### src/rtl/control_multicycle_pkg.sv
// Shared constants for the multi-cycle control unit: FSM state codes,
// RV32I opcodes, ALU operation codes and immediate-format selectors.
package control_pkg;

    // Main FSM state codes (plain constants so legacy tools can dump them).
    localparam logic [3:0] S_FETCH    = 4'd0;
    localparam logic [3:0] S_DECODE   = 4'd1;
    localparam logic [3:0] S_MEMADR   = 4'd2;
    localparam logic [3:0] S_MEMREAD  = 4'd3;
    localparam logic [3:0] S_MEMWB    = 4'd4;
    localparam logic [3:0] S_MEMWRITE = 4'd5;
    localparam logic [3:0] S_EXECR    = 4'd6;
    localparam logic [3:0] S_EXECI    = 4'd7;
    localparam logic [3:0] S_ALUWB    = 4'd8;
    localparam logic [3:0] S_BRANCH   = 4'd9;
    localparam logic [3:0] S_JAL      = 4'd10;
    localparam logic [3:0] S_LUI      = 4'd11;

    // Opcodes (instr[6:0]) understood by the control unit.
    localparam logic [6:0] OP_LOAD   = 7'h03;
    localparam logic [6:0] OP_STORE  = 7'h23;
    localparam logic [6:0] OP_RTYPE  = 7'h33;
    localparam logic [6:0] OP_ITYPE  = 7'h13;
    localparam logic [6:0] OP_BRANCH = 7'h63;
    localparam logic [6:0] OP_JAL    = 7'h6F;
    localparam logic [6:0] OP_LUI    = 7'h37;

    // What the FSM asks of the ALU decoder in a given state.
    typedef enum logic [1:0] {
        ALUOP_ADD   = 2'b00,
        ALUOP_SUB   = 2'b01,
        ALUOP_FUNCT = 2'b10
    } aluop_e;

    // Full 4-bit ALU encoding. The 3-bit legacy encoding is the low three
    // bits of add/sub/and/or/slt, so truncation yields the legacy code.
    localparam logic [3:0] ALU_ADD  = 4'b0000;
    localparam logic [3:0] ALU_SUB  = 4'b0001;
    localparam logic [3:0] ALU_AND  = 4'b0010;
    localparam logic [3:0] ALU_OR   = 4'b0011;
    localparam logic [3:0] ALU_XOR  = 4'b0100;
    localparam logic [3:0] ALU_SLT  = 4'b0101;
    localparam logic [3:0] ALU_SLL  = 4'b0110;
    localparam logic [3:0] ALU_SRL  = 4'b0111;
    localparam logic [3:0] ALU_SRA  = 4'b1000;
    localparam logic [3:0] ALU_SLTU = 4'b1001;

    // Immediate format selectors for the datapath extender.
    localparam logic [2:0] IMM_I = 3'b000;
    localparam logic [2:0] IMM_S = 3'b001;
    localparam logic [2:0] IMM_B = 3'b010;
    localparam logic [2:0] IMM_J = 3'b011;
    localparam logic [2:0] IMM_U = 3'b100;

    // Immediate format is a pure function of the opcode.
    function automatic logic [2:0] imm_src_of(input logic [6:0] op);
        case (op)
            OP_STORE:  return IMM_S;
            OP_BRANCH: return IMM_B;
            OP_JAL:    return IMM_J;
            OP_LUI:    return IMM_U;
            default:   return IMM_I;
        endcase
    endfunction

endpackage

### src/rtl/control_multicycle_if.sv
// Bundle between the instruction register / ALU flags / memory and the
// control unit. slave = control unit side, master = datapath side.
interface control_multicycle_if #(
    parameter int ALUCTRL_W = 4
);
    logic [6:0]           op;
    logic [2:0]           funct3;
    logic                 funct7b5;
    logic                 Zero;
    logic                 Lt;
    logic                 Ltu;
    logic                 mem_ready;
    logic                 PCWrite;
    logic                 AdrSrc;
    logic                 MemWrite;
    logic                 IRWrite;
    logic [1:0]           ResultSrc;
    logic [1:0]           ALUSrcA;
    logic [1:0]           ALUSrcB;
    logic [ALUCTRL_W-1:0] ALUControl;
    logic [2:0]           ImmSrc;
    logic                 RegWrite;
    logic                 illegal;

    modport slave (
        input  op, funct3, funct7b5, Zero, Lt, Ltu, mem_ready,
        output PCWrite, AdrSrc, MemWrite, IRWrite, ResultSrc,
               ALUSrcA, ALUSrcB, ALUControl, ImmSrc, RegWrite, illegal
    );

    modport master (
        output op, funct3, funct7b5, Zero, Lt, Ltu, mem_ready,
        input  PCWrite, AdrSrc, MemWrite, IRWrite, ResultSrc,
               ALUSrcA, ALUSrcB, ALUControl, ImmSrc, RegWrite, illegal
    );
endinterface

### src/rtl/control_multicycle_alu_decoder.sv
// Combinational ALU decoder: maps the FSM's ALU request plus funct fields
// to an ALUControl code, and flags funct combinations this build rejects.
module alu_decoder
    import control_pkg::*;
#(
    parameter int ALUCTRL_W = 4
) (
    input  aluop_e               alu_op,
    input  logic [2:0]           funct3,
    input  logic                 funct7b5,
    input  logic                 op5,
    output logic [ALUCTRL_W-1:0] alu_control,
    output logic                 illegal_funct
);

    // Legacy builds only implement add/sub/and/or/slt.
    localparam bit LEGACY = (ALUCTRL_W == 3);

    logic       r_alt;
    logic [3:0] funct_code;
    logic [3:0] code_sel;

    // funct7b5 is an opcode modifier only for R-type; for I-type it is an
    // immediate bit, except on the shifts where it selects srai / rejects slli.
    assign r_alt = op5 & funct7b5;

    // Decode funct3/funct7b5 independently of the FSM so DECODE can check legality.
    always_comb begin
        funct_code    = ALU_ADD;
        illegal_funct = 1'b0;
        case (funct3)
            3'b000: funct_code = r_alt ? ALU_SUB : ALU_ADD;
            3'b001: begin
                funct_code    = ALU_SLL;
                illegal_funct = LEGACY | funct7b5;
            end
            3'b010: begin
                funct_code    = ALU_SLT;
                illegal_funct = r_alt;
            end
            3'b011: begin
                funct_code    = ALU_SLTU;
                illegal_funct = LEGACY | r_alt;
            end
            3'b100: begin
                funct_code    = ALU_XOR;
                illegal_funct = LEGACY | r_alt;
            end
            3'b101: begin
                funct_code    = funct7b5 ? ALU_SRA : ALU_SRL;
                illegal_funct = LEGACY;
            end
            3'b110: begin
                funct_code    = ALU_OR;
                illegal_funct = r_alt;
            end
            default: begin
                funct_code    = ALU_AND;
                illegal_funct = r_alt;
            end
        endcase
        if (illegal_funct) begin
            funct_code = ALU_ADD;
        end
    end

    // Select between the FSM's fixed add/sub requests and the funct decode.
    always_comb begin
        case (alu_op)
            ALUOP_ADD: code_sel = ALU_ADD;
            ALUOP_SUB: code_sel = ALU_SUB;
            default:   code_sel = funct_code;
        endcase
    end

    assign alu_control = code_sel[ALUCTRL_W-1:0];

endmodule

### src/rtl/control_multicycle.sv
// Multi-cycle RV32I control unit: registered main FSM sequencing
// fetch/decode/execute/memory/writeback over a shared memory and ALU,
// with memory wait states, branch resolution and illegal-op detection.
module control_multicycle
    import control_pkg::*;
#(
    parameter int ALUCTRL_W  = 4,
    parameter bit EXT_BRANCH = 1'b1,
    parameter bit MEM_WAIT   = 1'b1
) (
    input  logic                 clk,
    input  logic                 reset,
    control_multicycle_if.slave  bus
);

    logic [3:0]           state_q;
    logic [3:0]           state_d;
    logic                 ready_eff;
    aluop_e               alu_op;
    logic [ALUCTRL_W-1:0] alu_ctrl;
    logic                 illegal_funct;
    logic                 branch_legal;
    logic                 branch_taken;
    logic [3:0]           decode_next;
    logic                 decode_illegal;

    logic                 pc_write;
    logic                 adr_src;
    logic                 mem_write;
    logic                 ir_write;
    logic [1:0]           result_src;
    logic [1:0]           alu_src_a;
    logic [1:0]           alu_src_b;
    logic                 reg_write;
    logic                 illegal_pulse;

    // Without wait states every access is assumed to complete in one cycle.
    assign ready_eff = MEM_WAIT ? bus.mem_ready : 1'b1;

    alu_decoder #(
        .ALUCTRL_W (ALUCTRL_W)
    ) u_alu_decoder (
        .alu_op        (alu_op),
        .funct3        (bus.funct3),
        .funct7b5      (bus.funct7b5),
        .op5           (bus.op[5]),
        .alu_control   (alu_ctrl),
        .illegal_funct (illegal_funct)
    );

    // Branch condition: legality of funct3 and taken/not-taken from the flags.
    always_comb begin
        branch_legal = 1'b1;
        branch_taken = 1'b0;
        case (bus.funct3)
            3'b000: branch_taken = bus.Zero;
            3'b001: branch_taken = ~bus.Zero;
            3'b100: branch_taken = bus.Lt;
            3'b101: branch_taken = ~bus.Lt;
            3'b110: branch_taken = bus.Ltu;
            3'b111: branch_taken = ~bus.Ltu;
            default: branch_legal = 1'b0;
        endcase
        if (!EXT_BRANCH && bus.funct3 != 3'b000) begin
            branch_legal = 1'b0;
        end
        if (!branch_legal) begin
            branch_taken = 1'b0;
        end
    end

    // Opcode dispatch out of DECODE; unsupported encodings return to FETCH.
    always_comb begin
        decode_next    = S_FETCH;
        decode_illegal = 1'b0;
        case (bus.op)
            OP_LOAD, OP_STORE: decode_next = S_MEMADR;
            OP_RTYPE: begin
                decode_next    = illegal_funct ? S_FETCH : S_EXECR;
                decode_illegal = illegal_funct;
            end
            OP_ITYPE: begin
                decode_next    = illegal_funct ? S_FETCH : S_EXECI;
                decode_illegal = illegal_funct;
            end
            OP_BRANCH: begin
                decode_next    = branch_legal ? S_BRANCH : S_FETCH;
                decode_illegal = ~branch_legal;
            end
            OP_JAL:  decode_next = S_JAL;
            OP_LUI:  decode_next = S_LUI;
            default: decode_illegal = 1'b1;
        endcase
    end

    // ALU request depends on state only, keeping it clear of the decode path.
    always_comb begin
        case (state_q)
            S_EXECR, S_EXECI: alu_op = ALUOP_FUNCT;
            S_BRANCH:         alu_op = ALUOP_SUB;
            default:          alu_op = ALUOP_ADD;
        endcase
    end

    // Main FSM: next state and per-state datapath controls.
    always_comb begin
        state_d       = state_q;
        pc_write      = 1'b0;
        adr_src       = 1'b0;
        mem_write     = 1'b0;
        ir_write      = 1'b0;
        result_src    = 2'b00;
        alu_src_a     = 2'b00;
        alu_src_b     = 2'b00;
        reg_write     = 1'b0;
        illegal_pulse = 1'b0;
        case (state_q)
            S_FETCH: begin
                alu_src_b  = 2'b10;
                result_src = 2'b10;
                ir_write   = ready_eff;
                pc_write   = ready_eff;
                if (ready_eff) begin
                    state_d = S_DECODE;
                end
            end
            S_DECODE: begin
                alu_src_a     = 2'b01;
                alu_src_b     = 2'b01;
                illegal_pulse = decode_illegal;
                state_d       = decode_next;
            end
            S_MEMADR: begin
                alu_src_a = 2'b10;
                alu_src_b = 2'b01;
                state_d   = (bus.op == OP_LOAD) ? S_MEMREAD : S_MEMWRITE;
            end
            S_MEMREAD: begin
                adr_src = 1'b1;
                if (ready_eff) begin
                    state_d = S_MEMWB;
                end
            end
            S_MEMWB: begin
                result_src = 2'b01;
                reg_write  = 1'b1;
                state_d    = S_FETCH;
            end
            S_MEMWRITE: begin
                adr_src   = 1'b1;
                mem_write = 1'b1;
                if (ready_eff) begin
                    state_d = S_FETCH;
                end
            end
            S_EXECR: begin
                alu_src_a = 2'b10;
                alu_src_b = 2'b00;
                state_d   = S_ALUWB;
            end
            S_EXECI: begin
                alu_src_a = 2'b10;
                alu_src_b = 2'b01;
                state_d   = S_ALUWB;
            end
            S_ALUWB: begin
                reg_write = 1'b1;
                state_d   = S_FETCH;
            end
            S_JAL: begin
                alu_src_a = 2'b01;
                alu_src_b = 2'b10;
                pc_write  = 1'b1;
                state_d   = S_ALUWB;
            end
            S_LUI: begin
                alu_src_a = 2'b10;
                alu_src_b = 2'b01;
                state_d   = S_ALUWB;
            end
            S_BRANCH: begin
                alu_src_a = 2'b10;
                alu_src_b = 2'b00;
                pc_write  = branch_taken;
                state_d   = S_FETCH;
            end
            default: state_d = S_FETCH;
        endcase
    end

    // State register; reset parks the machine in FETCH.
    always_ff @(posedge clk) begin
        if (reset) begin
            state_q <= S_FETCH;
        end else begin
            state_q <= state_d;
        end
    end

    // Outputs are forced low while reset is held so no write can leak out.
    always_comb begin
        bus.PCWrite    = reset ? 1'b0 : pc_write;
        bus.AdrSrc     = reset ? 1'b0 : adr_src;
        bus.MemWrite   = reset ? 1'b0 : mem_write;
        bus.IRWrite    = reset ? 1'b0 : ir_write;
        bus.ResultSrc  = reset ? 2'b00 : result_src;
        bus.ALUSrcA    = reset ? 2'b00 : alu_src_a;
        bus.ALUSrcB    = reset ? 2'b00 : alu_src_b;
        bus.ALUControl = reset ? '0 : alu_ctrl;
        bus.ImmSrc     = reset ? 3'b000 : imm_src_of(bus.op);
        bus.RegWrite   = reset ? 1'b0 : reg_write;
        bus.illegal    = reset ? 1'b0 : illegal_pulse;
    end

endmodule

### src/flat_wrapper.sv
// flat-port wrapper written by rule: the top's interface ports become plain ports
module control_multicycle_flat import control_pkg::*;
#(
    parameter int ALUCTRL_W  = 4,
    parameter bit EXT_BRANCH = 1'b1,
    parameter bit MEM_WAIT   = 1'b1
)
  (clk, reset, bus_op, bus_funct3, bus_funct7b5, bus_Zero, bus_Lt, bus_Ltu, bus_mem_ready, bus_PCWrite, bus_AdrSrc, bus_MemWrite, bus_IRWrite, bus_ResultSrc, bus_ALUSrcA, bus_ALUSrcB, bus_ALUControl, bus_ImmSrc, bus_RegWrite, bus_illegal);
  control_multicycle_if #(.ALUCTRL_W(ALUCTRL_W)) bus_i ();
  input  logic clk;
  input  logic reset;
  input wire logic [$bits(bus_i.op)-1:0] bus_op;
  input wire logic [$bits(bus_i.funct3)-1:0] bus_funct3;
  input wire logic [$bits(bus_i.funct7b5)-1:0] bus_funct7b5;
  input wire logic [$bits(bus_i.Zero)-1:0] bus_Zero;
  input wire logic [$bits(bus_i.Lt)-1:0] bus_Lt;
  input wire logic [$bits(bus_i.Ltu)-1:0] bus_Ltu;
  input wire logic [$bits(bus_i.mem_ready)-1:0] bus_mem_ready;
  output wire logic [$bits(bus_i.PCWrite)-1:0] bus_PCWrite;
  output wire logic [$bits(bus_i.AdrSrc)-1:0] bus_AdrSrc;
  output wire logic [$bits(bus_i.MemWrite)-1:0] bus_MemWrite;
  output wire logic [$bits(bus_i.IRWrite)-1:0] bus_IRWrite;
  output wire logic [$bits(bus_i.ResultSrc)-1:0] bus_ResultSrc;
  output wire logic [$bits(bus_i.ALUSrcA)-1:0] bus_ALUSrcA;
  output wire logic [$bits(bus_i.ALUSrcB)-1:0] bus_ALUSrcB;
  output wire logic [$bits(bus_i.ALUControl)-1:0] bus_ALUControl;
  output wire logic [$bits(bus_i.ImmSrc)-1:0] bus_ImmSrc;
  output wire logic [$bits(bus_i.RegWrite)-1:0] bus_RegWrite;
  output wire logic [$bits(bus_i.illegal)-1:0] bus_illegal;
  assign bus_i.op = bus_op;
  assign bus_i.funct3 = bus_funct3;
  assign bus_i.funct7b5 = bus_funct7b5;
  assign bus_i.Zero = bus_Zero;
  assign bus_i.Lt = bus_Lt;
  assign bus_i.Ltu = bus_Ltu;
  assign bus_i.mem_ready = bus_mem_ready;
  assign bus_PCWrite = bus_i.PCWrite;
  assign bus_AdrSrc = bus_i.AdrSrc;
  assign bus_MemWrite = bus_i.MemWrite;
  assign bus_IRWrite = bus_i.IRWrite;
  assign bus_ResultSrc = bus_i.ResultSrc;
  assign bus_ALUSrcA = bus_i.ALUSrcA;
  assign bus_ALUSrcB = bus_i.ALUSrcB;
  assign bus_ALUControl = bus_i.ALUControl;
  assign bus_ImmSrc = bus_i.ImmSrc;
  assign bus_RegWrite = bus_i.RegWrite;
  assign bus_illegal = bus_i.illegal;
  control_multicycle #(.ALUCTRL_W(ALUCTRL_W), .EXT_BRANCH(EXT_BRANCH), .MEM_WAIT(MEM_WAIT)) u_core (.clk(clk), .reset(reset), .bus(bus_i));
endmodule
### config.mk
export PLATFORM = ihp-sg13g2
export DESIGN_NAME = control_multicycle_flat
export DESIGN_NICKNAME = d
export VERILOG_FILES = /design/src/rtl/control_multicycle_pkg.sv /design/src/rtl/control_multicycle_if.sv /design/src/rtl/control_multicycle_alu_decoder.sv /design/src/rtl/control_multicycle.sv /design/src/flat_wrapper.sv
export SDC_FILE = /design/constraint.sdc
export NUM_CORES = 1
export LEC_CHECK = 0
export ABC_CLOCK_PERIOD_IN_PS = 1900
export BUFFER_PORTS_ARGS = -buffer_cell sg13g2_buf_4
export CELL_PAD_IN_SITES_DETAIL_PLACEMENT = 0
export CELL_PAD_IN_SITES_GLOBAL_PLACEMENT = 1
export CORE_AREA = 20 20 94 112
export DETAILED_ROUTE_END_ITERATION = 6
export DIE_AREA = 0 0 114 132
export PLACE_DENSITY = 0.59
export REMOVE_ABC_BUFFERS = 1
export SETUP_SLACK_MARGIN = 0.05
export SLEW_MARGIN = 20
export SYNTH_ARGS = -nofsm -noshare
export SYNTH_HDL_FRONTEND = slang
export SYNTH_SLANG_ARGS = --single-unit
### constraint.sdc
create_clock -name clk -period 1.9 [get_ports clk]
set_input_delay 0.19 -clock clk [delete_from_list [all_inputs] [get_ports clk]]
set_output_delay 0.19 -clock clk [all_outputs]
set_load 0.02 [all_outputs]
==> out/metrics.cfg, run 1 <==
[sta]
fmax_mhz = 703
drv_fanout = 0
hold_violations = 0
slew_violations = 0
grt_setup_unrepaired = no
finalSetupViolations = 0
min_period_ns = 1.42
finClkSkew_ns = 0.00108
worst_pin_slew_ns = 0.217
period_share_pct = 74.9
setup_tns_ns = 0
fin_hold_ws_ns = 0.227
slew_headroom_pct = 91.4

[power_and_ir_drop]
netSwitchingFraction_pct = 35.4
combPwrFrac_pct = 52.1
p_int_uw = 293
p_clk_share_pct = 17.6
peakVddDrop_mv = 0.788
p_switching_uw = 161
p_seq_share_pct = 30.2
p_leak_nw = 274
p_per_area_nw_per_um2 = 216

[die]
row_count = 23
core-area_sq_um = 6380
start_util_pct = 24.9
die_y_um = 132
die-area_sq_um = 15000
taps = 0
die_x_um = 114
io_pins = 36

[drt]
route.metal3.wl_um = 1910
dr.pass1.iters = 4
wirelength_metal2_um = 2310
routedWlPerCell_um = 23.2
vias = 1080
wl_metal4_um = 60
finalWirelength_um = 4280
dr.first_iter.drc_count = 55
drc = 0
vias_per_cell = 5.87
ant_nets = 0

[synth]
synth_seq_area_share_pct = 12.3
synth_cells = 142
synthDistinctLibCells = 33
syn-cell-area_sq_um = 1590
avgSynthCellArea_sq_um = 11.2
synthFlopType = dfrbpq_1
synth_seq_cells = 4
yosys_warnings = 1

[worst_setup_path]
cp-end-kind = output pin
worstReg2RegEnd = u_core.state_q[2]
r2r_slack_ns = 0.66
crit_required_ns = 1.71
r2r-start = u_core.state_q[1]
critPathKind = register to output pin
arrival_ns = 1.23
reg2regPathDepth = 6
cp_max_fo = 8
critPathLaunch = u_core.state_q[1]
crit_path_start_kind = register

[clock_tree]
cts_tree = built
cts_num_sinks = 4
cts_resized = 0
cts_max_path_buffers = 2
clkLatencyLatePin_ns = 0.15
ctsHoldBuffers = 0
cts_made_buffers = 3
ctsRootBufferMaster = buf_4
cts_setup_buffers = 0
htreeDepth = 1
clk_pin_slew_ns = 0.03

[worst_hold_path]
min_from = bus_mem_ready
holdPathStages = 2
min_path_type = input port to register
whs_endpoint = u_core.state_q[0]

[global_route]
grt_pass1_vias = 1125
grt_overflow = 0
grt_max_degree = 9
grt_pass1_wl_um = 6780
grt.total_usage_pct = 3.93
antenna_found_initial = 0

[final_layout]
regMostFlops = u_core.state_q
final_nets = 203
finalNonFillerCells = 184
area_delta_synth_final_pct = 32.3
layout-drive-gt1-share_pct = 24.5
seq_area_sq_um = 196
largest_reg_flops = 4
multi_input_area_sq_um = 1200
nFillCells = 460
antenna_cells = 0
top_regs = u_core.state_q (4)

[placed_design]
hpwl_um = 3680
gp_congestion = 0.525
portBuffers = 35
dp.cells = 181

[status]
status = finished clean

[run]
maxCapViolations = 0

## how the worst max path moves through the flow
stage                             end  slack, ns  cells after the start
CTS                 bus_ALUControl[2]       0.47                      5
global placement    bus_ALUControl[2]       0.64                      7
floorplan           bus_ALUControl[1]       0.80                      3
detailed placement  bus_ALUControl[2]       0.61                      7
global route        bus_ALUControl[2]       0.39                      5
finish              bus_ALUControl[2]       0.48                      5
## power by group through the flow
stage	sequential (mW)	clock [mW]	combinational [mW]
global route	0.139	0.0872	0.261
floorplan	0.152	0	0.118
finish	0.137	0.0799	0.237
CTS	0.137	0.0814	0.239
global placement	0.138	0	0.241
detailed placement	0.138	0	0.239
## cell type report
type	count	area share (%)
inverter	8	2.07
tie	4	1.38
clock buffer	3	2.07
timing repair buffer	47	28.3
sequential	4	9.32
multi-input combinational	118	56.9
## placed cells by master (no fill, tap or decap), types with 5 or more instances in the layout
cell type  count
buf_4         38
nor2_1        19
nor3_1        13
a21oi_1       12
buf_1         12
o21ai_1        9
inv_1          8
nor2b_1        7
nand2_1        6
and2_1         6
nor4_1         6
nand2b_1       5
## cells in the mapped netlist, types with 4 or more instances
cell	instances	area (sq um)
o21ai_1	9	81.6
nor2_1	19	138
a21oi_1	12	109
and2_1	6	54.4
nor2b_1	7	63.5
dfrbpq_1	4	196
nand3_1	4	36.3
buf_1	4	29.0
a221oi_1	4	58.1
nand2_1	6	43.5
nor3_1	13	118
nand2b_1	5	45.4
nor4_1	6	65.3
inv_1	8	43.5
## metrics by stage
step	power (mW)	worst slack [ns]	cell area [sq um]	util [%]
finish	0.454	0.478	2100	32.9
global route	0.486	0.393	2100	32.9
CTS	0.458	0.474	2100	32.9
detailed placement	0.377	0.607	2060	32.3
global placement	0.379	0.645	2060	32.3
floorplan	0.270	0.798	1460	-
## routing by layer
metal / vias to the layer above / share of wire (%) / GRT usage (%)
Metal5: - / 0 / 0
Metal4: 0 / 1.4 / 0
Metal3: 19 / 45 / 6.22
Metal2: 478 / 54 / 9.86
Metal1: 583 / - / -
## kinds of logic after synthesis
logic type / count (synthesis) / share of synthesized area, %
other: 1 / 0.457
buffers and inverters: 19 / 12.0
flip-flops: 4 / 12.3
XOR/XNOR: 4 / 3.65
multiplexers: 3 / 3.42
AO/OA/AOI/OAI: 29 / 18.8
AND/OR/NAND/NOR: 82 / 49.3
## worst max-delay path, cell delays in order, from the launching register on
cell and delay [ns]:
dfrbpq_1 0.22, buf_1 0.18, nand2b_1 0.12, or4_1 0.25, nor4_2 0.17, buf_4 0.14
Power figures use the tool's default switching activity.
==> inputs of run 2 (changes only) <==
Settings changed: ABC_CLOCK_PERIOD_IN_PS 1900 to 1200, PLACE_DENSITY 0.59 to 0.62.
Clock period 1.9 ns to 1.2 ns, I/O delays scaled along.
==> out/metrics.cfg, run 2 (synthesis results as in run 1) <==
[drt]
vias_per_cell = 5.76
dr.first_iter.drc_count = 60
routedWlPerCell_um = 22.9
dr.pass1.iters = 4
ant_nets = 0
vias = 1118
finalWirelength_um = 4440
drc = 0

[placed_design]
dpl_cell_area_sq_um = 2090
gp_congestion = 0.530
hpwl_um = 3740
portBuffers = 35

[global_route]
grt_max_degree = 9
grt_pass1_wl_um = 7170
grt_overflow = 0
antenna_found_initial = 0
grt_pass1_vias = 1152
grt.total_usage_pct = 4.17

[sta]
finalSetupViolations = 0
period_share_pct = 93.2
fin_hold_ws_ns = 0.154
fmax_mhz = 894
worst_pin_slew_ns = 0.212
slew_headroom_pct = 91.5
slew_violations = 0
min_period_ns = 1.12
drv_fanout = 0
grt_setup_unrepaired = yes
hold_violations = 0
finClkSkew_ns = 0.00170
setup_tns_ns = 0

[worst_hold_path]
min_path_type = input port to register
holdPathStages = 2
whs_endpoint = u_core.state_q[0]
min_from = bus_mem_ready

[worst_setup_path]
crit_required_ns = 1.08
worstReg2RegEnd = u_core.state_q[2]
r2r_slack_ns = 0.13
reg2regPathDepth = 6
cp_max_fo = 7
cp-end-kind = output pin
crit_path_start_kind = input port
arrival_ns = 1.00
critPathKind = input port to output pin
r2r-start = u_core.state_q[1]

[power_and_ir_drop]
p_per_area_nw_per_um2 = 343
p_leak_nw = 268
finalPower_uw = 778
peakVddDrop_mv = 1.78

[die]
core-area_sq_um = 6380
row_count = 23
die_y_um = 132
start_util_pct = 24.9
die-area_sq_um = 15000
taps = 0
die_x_um = 114
io_pins = 36

[final_layout]
area_delta_synth_final_pct = 42.9
final_core_util_pct = 35.6
layout_common_cells = buf_4 (39), nor2_1 (19), buf_1 (15), nor3_1 (12), a21oi_1 (11)
regMostFlops = u_core.state_q
final_nets = 213
antenna_cells = 0
final_common_cell = buf_4
layout-drive-gt1-share_pct = 32.0
finalInstanceArea_sq_um = 2270
top_regs = u_core.state_q (4)
largest_reg_flops = 4

[clock_tree]
cts_num_sinks = 4
ctsHoldBuffers = 0
clkLatencyLatePin_ns = 0.16
cts_max_path_buffers = 2
htreeDepth = 1
cts_tree = built
clk_pin_slew_ns = 0.03
cts_made_buffers = 3
ctsRootBufferMaster = buf_4

[status]
status = finished clean

[run]
maxCapViolations = 0

## run 2: cell types whose count changed in the layout (fill, tap and decap cells not counted), moves of 2 or more
cell,previous run,this run
buf_1,12,15
nor4_2,2,4
buf_8,0,2
buf_2,0,4
nor4_1,6,4
dfrbpq_1,4,0
dfrbpq_2,0,4
## run 2: how the worst max path moves through the flow
stage                             end  slack [ns]               from  cells after the start
floorplan           u_core.state_q[1]        0.15  u_core.state_q[1]                      5
global placement    u_core.state_q[2]        0.08          bus_op[3]                      6
detailed placement  bus_ALUControl[2]        0.01      bus_funct3[1]                      7
CTS                       bus_PCWrite        0.04  u_core.state_q[2]                      6
global route           bus_ALUSrcB[0]       0.004  u_core.state_q[1]                      7
finish              bus_ALUControl[2]        0.08      bus_funct3[1]                      7
## run 2: area by class of cell
class	count	area, sq um
multi-input cells	118	1240
flip-flops and latches	4	203
fillers	444	4110
inverters	8	43.5
tie cells	4	29.0
repair buffers	57	715
clock buffers	3	43.5
## run 2: stage by stage
step	setup WS (ns)	cells
6_report	0.0817	194
3_5_place_dp	0.0140	185
2_1_floorplan	0.150	134
3_3_place_gp	0.0772	185
5_1_grt	0.00447	194
4_1_cts	0.0385	189
## run 2: per-layer routing
layer   track usage [%]  routed length, um  vias to the layer above
Metal3             6.58               1900                        8
Metal5                0                  0                        -
Metal2             10.5               2520                      510
Metal1                -                  -                      600
Metal4                0                 19                        0
## run 2: what timing repair did
| item | 4_1_cts | 5_1_grt |
|---|---|---|
| setup endpoints to repair | 8 | 11 |
| gates resized for setup | 5 | 13 |
| pin swaps | 2 | 7 |
| setup buffers | 1 | 5 |
## run 2: power by group
part	internal (mW)	switching [mW]
clock	0.0907	0.0372
combinational	0.203	0.217
sequential	0.209	0.0206
total	0.503	0.275
## run 2: worst max-delay path, cell delays in order
cell     delay, ns
buf_4         0.07
inv_1         0.08
a21oi_2       0.07
or2_1         0.12
or4_1         0.26
nor4_2        0.13
buf_4         0.14
==> inputs of run 3 (changes only) <==
Settings changed: CORE_AREA 20 20 94 112 to 25 25 99 117, DIE_AREA 0 0 114 132 to 0 0 124 142.
==> out/metrics.cfg, run 3 (synthesis results as in run 1) <==
[clock_tree]
cts_max_path_buffers = 2
cts_num_sinks = 4
ctsRootBufferMaster = buf_4
cts_tree = built
clk_pin_slew_ns = 0.03
cts_made_buffers = 3
clkLatencyLatePin_ns = 0.15
htreeDepth = 1
ctsHoldBuffers = 0

[final_layout]
top_regs = u_core.state_q (4)
final_nets = 214
largest_reg_flops = 4
finalInstanceArea_sq_um = 2260
layout-drive-gt1-share_pct = 31.8
layout_common_cells = buf_4 (40), nor2_1 (17), buf_1 (16), a21oi_1 (12), nor3_1 (11)
final_core_util_pct = 35.5
antenna_cells = 0
regMostFlops = u_core.state_q
area_delta_synth_final_pct = 42.5
final_common_cell = buf_4

[sta]
min_period_ns = 1.12
drv_fanout = 0
grt_setup_unrepaired = yes
period_share_pct = 93.7
slew_violations = 0
slew_headroom_pct = 91.0
worst_pin_slew_ns = 0.227
finalSetupViolations = 0
fmax_mhz = 889
finClkSkew_ns = 0.000176
hold_violations = 0
setup_tns_ns = 0

[global_route]
grt_pass1_wl_um = 7050
grt_max_degree = 9
grt.total_usage_pct = 3.51
antenna_found_initial = 0
grt_overflow = 0
grt_pass1_vias = 1104

[worst_hold_path]
min_from = bus_mem_ready
min_path_type = input port to register
whs_endpoint = u_core.state_q[0]
holdPathStages = 2

[worst_setup_path]
r2r_slack_ns = 0.14
arrival_ns = 1.00
critPathKind = register to output pin
cp_max_fo = 5
crit_path_start_kind = register
reg2regPathDepth = 5
worstReg2RegEnd = u_core.state_q[1]
cp-end-kind = output pin
crit_required_ns = 1.08
r2r-start = u_core.state_q[1]

[die]
taps = 0
start_util_pct = 24.9
row_count = 23
core-area_sq_um = 6380
die_x_um = 124
die_y_um = 142
die-area_sq_um = 17600
io_pins = 36

[placed_design]
hpwl_um = 4020
portBuffers = 35
dpl_cell_area_sq_um = 2120
gp_congestion = 0.511

[power_and_ir_drop]
p_leak_nw = 266
p_per_area_nw_per_um2 = 343
peakVddDrop_mv = 1.80

[drt]
routedWlPerCell_um = 23.7
vias_per_cell = 5.60
dr.pass1.iters = 4
drc = 0
ant_nets = 0
finalWirelength_um = 4620
dr.first_iter.drc_count = 38
vias = 1092

[run]
maxCapViolations = 0

[status]
status = finished clean

==> run 3: cell count changes in the layout (fill, tap and decap cells not counted), sizes merged <==
cell / before / now
buf: 60 / 61
==> run 3: critical path, stage by stage, from the launching register on <==
cell,delay [ns]
dfrbpq_2,0.20
nand2b_1,0.10
or4_1,0.29
nor4_2,0.12
buf_4,0.14
==> run 3: metrics by stage <==
step | total power, mW | setup WS (ns) | hold WS, ns | cells
2_1_floorplan | 0.428 | 0.150 | 0.176 | 134
3_3_place_gp | 0.620 | 0.0729 | 0.314 | 187
4_1_cts | 0.763 | 0.0498 | 0.155 | 190
5_1_grt | 0.829 | 0.0196 | 0.165 | 195
6_report | 0.776 | 0.0752 | 0.156 | 195
3_5_place_dp | 0.624 | 0.0531 | 0.318 | 187
==> run 3: area by class of cell <==
class | instances | area, sq um
Clock buffer | 3 | 43.5
Fill cell | 454 | 4120
Inverter | 8 | 43.5
Multi-Input combinational cell | 118 | 1230
Sequential cell | 4 | 203
Tie cell | 4 | 29.0
Timing Repair Buffer | 58 | 713
==> run 3: worst max path at each step <==
stage,from,end,slack (ns),depth (start not counted)
3_3_place_gp,bus_funct3[0],bus_ALUControl[2],0.07,7
4_1_cts,u_core.state_q[1],bus_PCWrite,0.05,6
2_1_floorplan,u_core.state_q[1],u_core.state_q[1],0.15,5
3_5_place_dp,bus_funct3[0],bus_ALUControl[2],0.05,7
6_report,u_core.state_q[3],bus_ALUControl[2],0.08,4
5_1_grt,u_core.state_q[3],bus_ALUControl[0],0.02,4
==> run 3: where the power goes <==
group / total [mW] / internal, mW / switching, mW
logic: 0.420 / 0.204 / 0.215
clock network: 0.127 / 0.0907 / 0.0366
registers: 0.229 / 0.209 / 0.0207
total: 0.776 / 0.504 / 0.273
==> run 3: layer usage <==
layer | global-route usage, % | part of all wire [%] | vias to the layer above | wire length (um)
Metal4 | 0.294 | 2.5 | 0 | 115
Metal5 | 0 | 0 | - | 0
Metal3 | 5.32 | 44 | 14 | 2040
Metal1 | - | - | 604 | -
Metal2 | 8.91 | 53 | 474 | 2470
==> run 3: what timing repair did <==
item | 4_1_cts | 5_1_grt
pin swaps | 3 | 3
endpoints found under the setup margin | 9 | 9
setup buffers | 0 | 5
gates resized for setup | 8 | 9
